File: src/rtl/mem_bus_arbiter_pkg.sv
// Shared constants and types for the instruction/data memory bus arbiter.
// Stall bit indices follow the pipeline order {wb,mem,ex,id,if,pc}.
package mem_bus_arbiter_pkg;

  localparam int SEL_WIDTH   = 4;
  localparam int STALL_WIDTH = 6;

  localparam int STALL_PC  = 0;
  localparam int STALL_IF  = 1;
  localparam int STALL_ID  = 2;
  localparam int STALL_EX  = 3;
  localparam int STALL_MEM = 4;
  localparam int STALL_WB  = 5;

  localparam logic [SEL_WIDTH-1:0] SEL_WORD = 4'b1111;

  typedef enum logic [1:0] {
    ST_IDLE      = 2'd0,
    ST_IF_BUSY   = 2'd1,
    ST_DATA_BUSY = 2'd2
  } arb_state_t;

  // Stall every stage from PC up to and including stage index 'top'.
  function automatic logic [STALL_WIDTH-1:0] stall_upto(input int top);
    logic [STALL_WIDTH-1:0] r;
    for (int i = 0; i < STALL_WIDTH; i++) r[i] = (i <= top);
    return r;
  endfunction

endpackage

File: src/rtl/mem_bus_arbiter.sv
// Arbitrates one single-ported memory bus between instruction fetch and data
// access, with a request/ack handshake, watchdog abort and pipeline stall output.
//
// state        | meaning
// ST_IDLE      | bus free; grant data first, then fetch
// ST_IF_BUSY   | fetch command on bus, waiting for bus_ack or timeout
// ST_DATA_BUSY | load/store command on bus, waiting for bus_ack or timeout
module mem_bus_arbiter
  import mem_bus_arbiter_pkg::*;
#(
  parameter int ADDR_WIDTH = 32,
  parameter int DATA_WIDTH = 32,
  parameter int WAIT_LIMIT = 16
) (
  input  logic                   clock,
  input  logic                   reset,
  input  logic                   flush,
  input  logic                   if_req,
  input  logic [ADDR_WIDTH-1:0]  if_addr,
  output logic [DATA_WIDTH-1:0]  if_data,
  output logic                   if_ready,
  input  logic                   data_req,
  input  logic                   data_write,
  input  logic [ADDR_WIDTH-1:0]  data_addr,
  input  logic [DATA_WIDTH-1:0]  data_wdata,
  input  logic [SEL_WIDTH-1:0]   data_sel,
  output logic [DATA_WIDTH-1:0]  data_rdata,
  output logic                   data_ready,
  output logic                   bus_req,
  output logic                   bus_write,
  output logic [ADDR_WIDTH-1:0]  bus_addr,
  output logic [DATA_WIDTH-1:0]  bus_wdata,
  output logic [SEL_WIDTH-1:0]   bus_sel,
  input  logic [DATA_WIDTH-1:0]  bus_rdata,
  input  logic                   bus_ack,
  output logic                   bus_error,
  output logic [STALL_WIDTH-1:0] stall
);

  localparam int CNT_W = (WAIT_LIMIT > 2) ? $clog2(WAIT_LIMIT) : 1;
  localparam logic [CNT_W-1:0] CNT_LAST = CNT_W'(WAIT_LIMIT - 1);

  arb_state_t            state, state_nxt;
  logic [CNT_W-1:0]      wait_cnt;
  logic                  flush_pend;
  logic                  data_pending, if_pending, busy, expired, done, drop_fetch;
  logic [DATA_WIDTH-1:0] rd_value;

  // A requester whose ready is pulsing this cycle is not re-granted; this
  // produces the single idle cycle between back-to-back grants.
  always_comb begin
    data_pending = data_req && !data_ready;
    if_pending   = if_req && !if_ready;
    busy         = (state != ST_IDLE);
    expired      = (wait_cnt == CNT_LAST);
    done         = busy && (bus_ack || expired);
    rd_value     = bus_ack ? bus_rdata : '0;
    drop_fetch   = flush || flush_pend;
    state_nxt    = state;
    unique case (state)
      ST_IDLE: begin
        if (data_pending)    state_nxt = ST_DATA_BUSY;
        else if (if_pending) state_nxt = ST_IF_BUSY;
      end
      ST_IF_BUSY, ST_DATA_BUSY: begin
        if (done) state_nxt = ST_IDLE;
      end
      default: state_nxt = ST_IDLE;
    endcase
  end

  always_comb begin
    stall = '0;
    if (data_pending)    stall = stall_upto(STALL_MEM);
    else if (if_pending) stall = stall_upto(STALL_IF);
  end

  always_ff @(posedge clock or posedge reset) begin
    if (reset) state <= ST_IDLE;
    else       state <= state_nxt;
  end

  always_ff @(posedge clock or posedge reset) begin
    if (reset) begin
      bus_req    <= 1'b0;
      bus_write  <= 1'b0;
      bus_addr   <= '0;
      bus_wdata  <= '0;
      bus_sel    <= '0;
      if_data    <= '0;
      data_rdata <= '0;
      if_ready   <= 1'b0;
      data_ready <= 1'b0;
      bus_error  <= 1'b0;
      wait_cnt   <= '0;
      flush_pend <= 1'b0;
    end else begin
      if_ready   <= 1'b0;
      data_ready <= 1'b0;
      unique case (state)
        ST_IDLE: begin
          wait_cnt   <= '0;
          flush_pend <= 1'b0;
          if (data_pending) begin
            bus_req   <= 1'b1;
            bus_write <= data_write;
            bus_addr  <= data_addr;
            bus_wdata <= data_wdata;
            bus_sel   <= data_sel;
          end else if (if_pending) begin
            bus_req   <= 1'b1;
            bus_write <= 1'b0;
            bus_addr  <= if_addr;
            bus_sel   <= SEL_WORD;
          end
        end
        ST_IF_BUSY, ST_DATA_BUSY: begin
          if (done) begin
            bus_req    <= 1'b0;
            bus_write  <= 1'b0;
            wait_cnt   <= '0;
            flush_pend <= 1'b0;
            if (!bus_ack) bus_error <= 1'b1;
            // A flushed fetch still finishes on the bus but its result is dropped.
            if (state == ST_IF_BUSY) begin
              if (!drop_fetch) begin
                if_ready <= 1'b1;
                if_data  <= rd_value;
              end
            end else begin
              data_ready <= 1'b1;
              data_rdata <= rd_value;
            end
          end else begin
            wait_cnt <= wait_cnt + 1'b1;
            if (state == ST_IF_BUSY && flush) flush_pend <= 1'b1;
          end
        end
        default: begin
          bus_req <= 1'b0;
        end
      endcase
    end
  end

endmodule
File: config.mk
export PLATFORM = asap7
export DESIGN_NAME = mem_bus_arbiter
export DESIGN_NICKNAME = d
export VERILOG_FILES = /design/src/rtl/mem_bus_arbiter_pkg.sv /design/src/rtl/mem_bus_arbiter.sv
export SDC_FILE = /design/constraint.sdc
export NUM_CORES = 1
export LEC_CHECK = 0
export ABC_CLOCK_PERIOD_IN_PS = 807
export BUFFER_PORTS_ARGS = -buffer_cell BUFx2_ASAP7_75t_R
export CORE_ASPECT_RATIO = 1.25
export CORE_MARGIN = 2.5
export CORE_UTILIZATION = 45
export CORNER = TC
export CTS_CLUSTER_SIZE = 10
export DETAILED_ROUTE_END_ITERATION = 10
export GPL_TIMING_DRIVEN = 0
export PLACE_DENSITY = 0.82
export RECOVER_POWER = 50
export SETUP_SLACK_MARGIN = 30.0
export SYNTH_ARGS = -nofsm -noshare
export SYNTH_HDL_FRONTEND = slang
export SYNTH_SLANG_ARGS = --single-unit
export TNS_END_PERCENT = 20
File: constraint.sdc
# times in ps, capacitances in fF
create_clock -name clock -period 807 [get_ports clock]
set_clock_uncertainty 15 [all_clocks]
set_input_delay 161.4 -clock clock [delete_from_list [all_inputs] [get_ports clock]]
set_output_delay 161.4 -clock clock [all_outputs]
set_load 10 [all_outputs]
Word level (Yosys, flattened, before mapping)
Index checks and enable logic that the tools add are counted.
Cells by class
  bitwise gates (word level): 3
  mux-type cells: 30
  reduce and logical (&&, ||, !) cells: 21
  add/subtract/negate cells: 1
  equality and inequality tests: 6
Operators by type and width (count)
  32-bit 2-to-1 mux: 3
  1-bit 2-to-1 mux: 14
  4-bit 2-to-1 mux: 3
  3-bit AND reduction: 3
  2-bit 2-to-1 mux: 4
  4-bit case mux with 2 select lines: 1
  2-bit AND reduction: 4
  3-bit inequality test, second input constant: 2
  1-bit case mux with 2 select lines: 3
  2-bit nonzero test: 3
  5-bit 2-to-1 mux: 1
  4-bit by 1-bit adder with 4-bit output, second input constant: 1
  4-bit equality test, second input constant: 1
  1-bit logical AND: 4
  2-bit case mux with 2 select lines: 1
  4-bit AND reduction: 1
  1-bit NOT: 3
  2-bit by 1-bit equality test with 1-bit output, second input constant: 1
  2-bit equality test, second input constant: 1
  1-bit logical NOT: 2
  2-bit logical NOT: 1
  1-bit logical OR: 2
  2-bit inequality test, second input constant: 1
  2-bit OR reduction: 1
Word-level totals
  register bits after elaboration: 144
  bits of input ports: 139
  logic and storage cells: 74
  output and inout port bits: 143

Logic depth before layout (Yosys ltp)
Gate-level depths: netlist (run 1).
  depth in word-level cells: 5
  gate-level depth with buffers: 7
  depth with buffers taken out: 5

Least setup slack after synthesis (run 1)
OpenSTA, ideal clock, no wires.
  path type: input to output
  from: input port if_req
  to: output port stall[1]
  data arrival time: 308.5 ps
  buffers on the path: 3
  data required time: 630.6 ps
  slack: 322.1 ps
  stages: 4
  path through: AO22x1 > BUFx3 > BUFx2 > BUFx2
On the way
  longest elaborated chain between the ends: 3
RTL lines
  start: declaration: RTL line mem_bus_arbiter.sv:18  | input logic if_req,
  1-bit logical AND: RTL line mem_bus_arbiter.sv:53  | if_pending = if_req && !if_ready;
  2-bit 2-to-1 mux: RTL line mem_bus_arbiter.sv:75  | else if (if_pending) stall = stall_upto(STALL_IF);
  5-bit 2-to-1 mux: RTL line mem_bus_arbiter.sv:74  | if (data_pending) stall = stall_upto(STALL_MEM);
  end: declaration: RTL line mem_bus_arbiter.sv:37  | output logic [STALL_WIDTH-1:0] stall
No other way between the ends.

Worst setup path after layout (run 1)
  from: input port data_req
  to: output port stall[1]
On the way
  longest elaborated chain between the ends: 2
RTL lines
  start: declaration: RTL line mem_bus_arbiter.sv:22  | input logic data_req,
  1-bit logical AND: RTL line mem_bus_arbiter.sv:52  | data_pending = data_req && !data_ready;
  5-bit 2-to-1 mux: RTL line mem_bus_arbiter.sv:74
No other way between the ends.

==> reports/metrics.yaml, run 1 <==
outcome: "completed"
cts_buffer_depth: 2
num_antenna_cells: 0
htree_levels: 4
root_buffer: "BUFx4"
final_nets: 1236
rsz0062_at_grt: "false"
drtPass1Iterations: 4
p_leak_nw: 85.7
cpPeakStageDelay_ps: 39
finalSetupViolCount: 0
pin_count: 282
final.fill_count: 1140
max_cap_viol_count: 0
yosysSeqAreaShare: 0.569
cpLargestDelayFamily: "buffers and inverters"
pwr-share-seq: 0.270
grt_pass1_wl_mm: 4.23
post-route-period-util: 0.658
crit_top_cell: "BUFx2"
portBuffers: 280
place_area_um2: 127
cts_tree: "done"
slew_headroom: 0.0155
drt-vias-per-instance: 6.57
tns_ps: 0
intPower_w: 0.000720
track_usage: 0.0878
power.share.clock: 0.137
worstMarginPinSlew_ps: 315
place_congestion: 0.562
fmax_mhz: 1880
wl_m2_um: 883
dp.cells: 1196
syn_inst: 653
cts_resized: 0
wl_per_cell_um: 2.37
synthToLayoutAreaGrowth_pct: 36.7
grt_pass1_vias: 7362
drv_slew: 0
cp.buffers_inverters: 5
grt_start_max_net_pins: 60
hold_buffers: 0
synth_seq_cells: 144
powerDensity_nw_per_um2: 10900
p_comb_frac: 0.593
synth.area.top_cells: "DFFASRHQNx1, AO32x1, OA21x2"
cp_data_required_time_ps: 631
hold_path.class: "reg -> reg"
drc: 0
end_kind: "output port"
yosys_warnings: 1
clk_pin_slew_ps: 16
highest_layer: "M5"
post-route-util: 0.633
drive_gt1_frac: 0.408
ir_worst_vdd_mv: 2.71
yosysTopAreaCell: "DFFASRHQNx1"
m4_length_um: 464
hpwl_mm: 2.34
hold_violations: 0
path_class: "in -> out"
clk_latency_ps: 83
slowest_stage: "BUFx2"
syn_avg_cell_area_um2: 0.147
multi_input_area_um2: 29.9
crit_chain: "BUFx2, AO22x1, BUFx2, BUFx2, BUFx2, BUFx2"
arrival_ps: 355
final_area_um2: 131
wl_mm: 2.91
drtAntennaViolNets: 0
syn-cell-area_um2: 96.0
crit_fanout: 11
drtIter0Drc: 267
swShare: 0.499
clock_sinks: 144
wl_m3_mm: 1.27
grt-ovfl-total: 0
r2r_start: "wait_cnt[0]$_DFFE_PP0P_"
async_flop_share: 1.00
numCtsBuffers: 17
via_count: 8074
die_h_um: 21.3
worstHoldStart: "bus_error$_DFFE_PP0P_"
start_kind: "input pin"
ys_dominant_reg_cell: "DFFASRHQNx1"
die_w_um: 18.1
postCtsSetupBuffers: 0
row_count: 59
dieArea_um2: 385
synthDistinctLibCells: 28
ys_top_cells_by_count: "INVx1, DFFASRHQNx1, AO21x1, OA21x2, AO32x1"
fin_crit_ps: 531
initial_core_util: 0.463
yosysTopAreaCellShare: 0.569
p_sw_w: 0.000716
setup.worst_path.start: "data_req"
finalNonFillerCells: 1228
synth_most_common_cell: "INVx1"
seqCellArea_um2: 54.6
core_area_um2: 207
==> routing by layer <==
layer,global-route usage,vias up
M1,-,2931
M2,0.163,4245
M3,0.162,693
M4,0.0605,205
M5,0.0517,0
M6,0,0
M7,0,-
==> power groups by stage <==
| stage | sequential (W) | combinational, W | clock [W] |
|---|---|---|---|
| finish | 0.000388 | 0.000852 | 0.000197 |
| global route | 0.000393 | 0.000880 | 0.000206 |
| floorplan | 0.000391 | 0.000681 | 0 |
| CTS | 0.000388 | 0.000863 | 0.000199 |
| detailed placement | 0.000394 | 0.000860 | 0 |
| global placement | 0.000394 | 0.000854 | 0 |
==> path summary, 6_finish.rpt <==
kind                                              end  slack, ps  depth (start not counted)
max                                          stall[1]        276                          6
max reg2reg                data_rdata[24]$_DFFE_PP0P_        520                          5
max in group asynchronous    bus_addr[28]$_DFFE_PP0P_        406                          3
min in group asynchronous     if_data[21]$_DFFE_PP0P_        142                          2
min                             bus_error$_DFFE_PP0P_         40                          1
min reg2reg                     bus_error$_DFFE_PP0P_         40                          1
==> final cells by class <==
cell class	count	share of cell area
repair buffers	282	0.157
plain buffers	56	0.0320
clock buffers	19	0.0285
well taps	118	0.0262
clock inverters	13	0.0142
flip-flops and latches	144	0.416
tie cells	145	0.0483
inverters	150	0.0502
multi-input cells	301	0.228
==> sequential cells by signal (all words and copies together) (netlist names) <==
name and count:
bus_addr 32, bus_error 1, bus_req 1, bus_sel 4, bus_wdata 32, bus_write 1, data_rdata 32, data_ready 1
flush_pend 1, if_data 32, if_ready 1, state 2, wait_cnt 4
==> logic make-up (layout without fill, tap and decap cells) <==
kind of cell,after synthesis,in the layout,share of synthesized area
AOI/OAI and AO/OA,212,212,0.228
buffers and inverters,206,520,0.117
DFF,144,144,0.569
and+or+nand+nor,88,88,0.0837
other,2,145,0.000911
xor gates and xnor gates,1,1,0.00167
==> stage by stage <==
stage	hold slack [ps]	worst slack, ps	power (W)
after floorplan	38.7	241	0.00107
after global placement	40.7	117	0.00125
after detailed placement	41.4	285	0.00125
after CTS	41.1	286	0.00145
after global routing	42.7	272	0.00148
final	40.3	276	0.00144
==> layout by cell type, fill, tap and decap left out, types with 6 or more instances in the layout <==
cell,instances
AND3x1,35
BUFx2,330
DFFASRHQNx1,144
AO21x1,70
OA21x2,66
OR3x1,33
BUFx3,8
INVx1,148
BUFx10,17
AO32x1,65
NAND2x1,6
TIEHIx1,144
Note: power is estimated with default switching activity, not from simulation.
==> run 2: changes to the inputs <==
--- a/config.mk
+++ b/config.mk
@@ -5,7 +5,7 @@
 export SDC_FILE = /design/constraint.sdc
 export NUM_CORES = 1
 export LEC_CHECK = 0
-export ABC_CLOCK_PERIOD_IN_PS = 807
+export ABC_CLOCK_PERIOD_IN_PS = 465
 export BUFFER_PORTS_ARGS = -buffer_cell BUFx2_ASAP7_75t_R
 export CORE_ASPECT_RATIO = 1.25
 export CORE_MARGIN = 2.5
@@ -14,7 +14,7 @@
 export CTS_CLUSTER_SIZE = 10
 export DETAILED_ROUTE_END_ITERATION = 10
 export GPL_TIMING_DRIVEN = 0
-export PLACE_DENSITY = 0.82
+export PLACE_DENSITY = 0.85
 export RECOVER_POWER = 50
 export SETUP_SLACK_MARGIN = 30.0
 export SYNTH_ARGS = -nofsm -noshare
==> constraint.sdc (replaced) <==
# times in ps, capacitances in fF
create_clock -name clock -period 465 [get_ports clock]
set_clock_uncertainty 15 [all_clocks]
set_input_delay 93 -clock clock [delete_from_list [all_inputs] [get_ports clock]]
set_output_delay 93 -clock clock [all_outputs]
set_load 10 [all_outputs]
==> reports/metrics.yaml, run 2 (same netlist as run 1, synthesis figures left out) <==
via_count: 8051  # -0.28%
place_area_um2: 127  # +0.16%
final.fill_count: 1198  # +5.1%
worstHoldEndpoint: "bus_write$_DFFE_PP0P_"
cts_buffer_depth: 2  # unchanged
total_power_w: 0.00251  # +75%
hold_depth: 2  # +1
drv_slew: 0  # unchanged
worstHoldStart: "data_write"
rsz0062_at_grt: "false"
finalNonFillerCells: 1229  # +0.081%
outcome: "completed"
path_class: "reg -> out"
hpwl_mm: 2.37  # +1.2%
fin_crit_ps: 428
dieArea_um2: 385  # unchanged
clk_pin_slew_ps: 15  # about the same
r2r_start: "state[0]$_DFFE_PP0P_"
start_kind: "register"
row_count: 59  # unchanged
cts_resized: 0  # unchanged
fmax_mhz: 2330
drtAntennaViolNets: 0  # unchanged
ir_worst_vdd_mv: 5.06  # +86%
layout_setup_ws_ps: 36.7  # -239 ps
cp_data_required_time_ps: 357  # -274 ps
clk_latency_ps: 83  # about the same
hold_path.class: "in -> reg"
wl_per_cell_um: 2.39  # +1.1%
num_antenna_cells: 0  # unchanged
tns_ps: 0  # unchanged
hold_buffers: 0  # unchanged
initial_core_util: 0.463  # unchanged
cts_tree: "done"
final_nets: 1237  # +0.081%
end_kind: "output port"
post-route-period-util: 0.921
grt_pass1_vias: 7515  # +2.1%
portBuffers: 280  # unchanged
slew_headroom: 0.0387  # +0.0231
dp.cells: 1197  # +0.084%
place_congestion: 0.571  # +1.5%
clock_sinks: 144  # unchanged
synthToLayoutAreaGrowth_pct: 36.7  # unchanged
arrival_ps: 320  # -35 ps
p_leak_nw: 86.4  # +0.85%
drtPass1Iterations: 4  # unchanged
drc: 0  # unchanged
finalSetupViolCount: 0  # unchanged
hold_violations: 0  # unchanged
r2r_end: "bus_wdata[28]$_DFFE_PP0P_"
final_common_cell: "BUFx2"
crit_fanout: 11  # unchanged
drtIter0Drc: 186  # -30%
postCtsSetupBuffers: 0  # unchanged
grt_pass1_wl_mm: 4.37  # +3.2%
final_area_um2: 131  # unchanged
rrSetupSlack_ps: 171  # -348 ps
wl_mm: 2.94  # +1.2%
final_cell_mix: "BUFx2, INVx1, DFFASRHQNx1, TIEHIx1, AO21x1"
worstMarginPinSlew_ps: 308  # -7.41 ps
reg2reg_depth: 6  # +1
die_w_um: 18.1  # unchanged
grt-ovfl-total: 0  # unchanged
numCtsBuffers: 17  # unchanged
root_buffer: "BUFx4"
core_area_um2: 207  # unchanged
htree_levels: 4  # unchanged
place_ws_ps: 79.4  # -206 ps
track_usage: 0.0904  # +0.00260
grt_start_max_net_pins: 46  # -23%
powerDensity_nw_per_um2: 19100  # +75%
drt-vias-per-instance: 6.55  # -0.37%
pin_count: 282  # unchanged
die_h_um: 21.3  # unchanged
drive_gt1_frac: 0.407  # -0.00127
max_cap_viol_count: 0  # unchanged
## run 2: cell count changes in the layout (fill, tap and decap cells not counted)
cell / delta
INVx6: +1
BUFx6f: +1
CKINVDCx6p67: -1
NAND2x1: +1
INVx3: -3
CKINVDCx5p33: -1
BUFx10: +3
NAND2x2: -1
INVx5: -1
INVx1: +1
BUFx2: +5
BUFx8: +1
BUFx3: -4
INVx2: -1
## run 2: worst max path at each step
| stage | slack, ps | to | start | cells after the start |
|---|---|---|---|---|
| after detailed placement | 79 | stall[1] | data_req | 6 |
| after global routing | 23 | stall[1] | data_ready$_DFF_PP0_ | 6 |
| after floorplan | 117 | stall[1] | if_req | 4 |
| after global placement | 79 | stall[1] | data_req | 6 |
| final | 37 | stall[1] | data_ready$_DFF_PP0_ | 6 |
| after CTS | 33 | stall[1] | data_ready$_DFF_PP0_ | 6 |
## run 2: worst max-delay path: stages, from the launching register on
cell and delay (ps):
DFFASRHQNx1 54, BUFx2 32, AO22x1 30, BUFx2 31, BUFx3 34, BUFx2 23
BUFx3 28
## run 2: report_power, final
| group | switching (W) | internal [W] | total, W |
|---|---|---|---|
| clock | 0.000150 | 0.000212 | 0.000362 |
| combinational | 0.00103 | 0.000447 | 0.00148 |
| sequential | 0.0000534 | 0.000621 | 0.000674 |
## run 2: metal layers
layer  vias up  global-route usage  routed length [µm]
M1        2933                   -                   -
M2        4266               0.173                 922
M3         679               0.170                1320
M4         171              0.0591                 448
M5           2              0.0465                 249
M6           0                   0                   3
M7           -                   0                   0
## run 2: metrics by stage
step	hold WS, ps	utilization
global placement	40.4	0.608
finish	16.1	0.633
CTS	9.32	0.641
global route	11.2	0.633
detailed placement	42.0	0.614
floorplan	38.7	-
## run 2: layout make-up
cell class              count  area, µm²  share of cell area
well taps                 118       3.44              0.0262
repair buffers            283       20.6               0.157
tie cells                 145       6.34              0.0483
plain buffers              56       4.20              0.0320
inverters                 150       6.58              0.0501
clock buffers              24       4.61              0.0351
flip-flops and latches    144       54.6               0.416
clock inverters             8      0.991             0.00755
multi-input cells         301       29.9               0.228
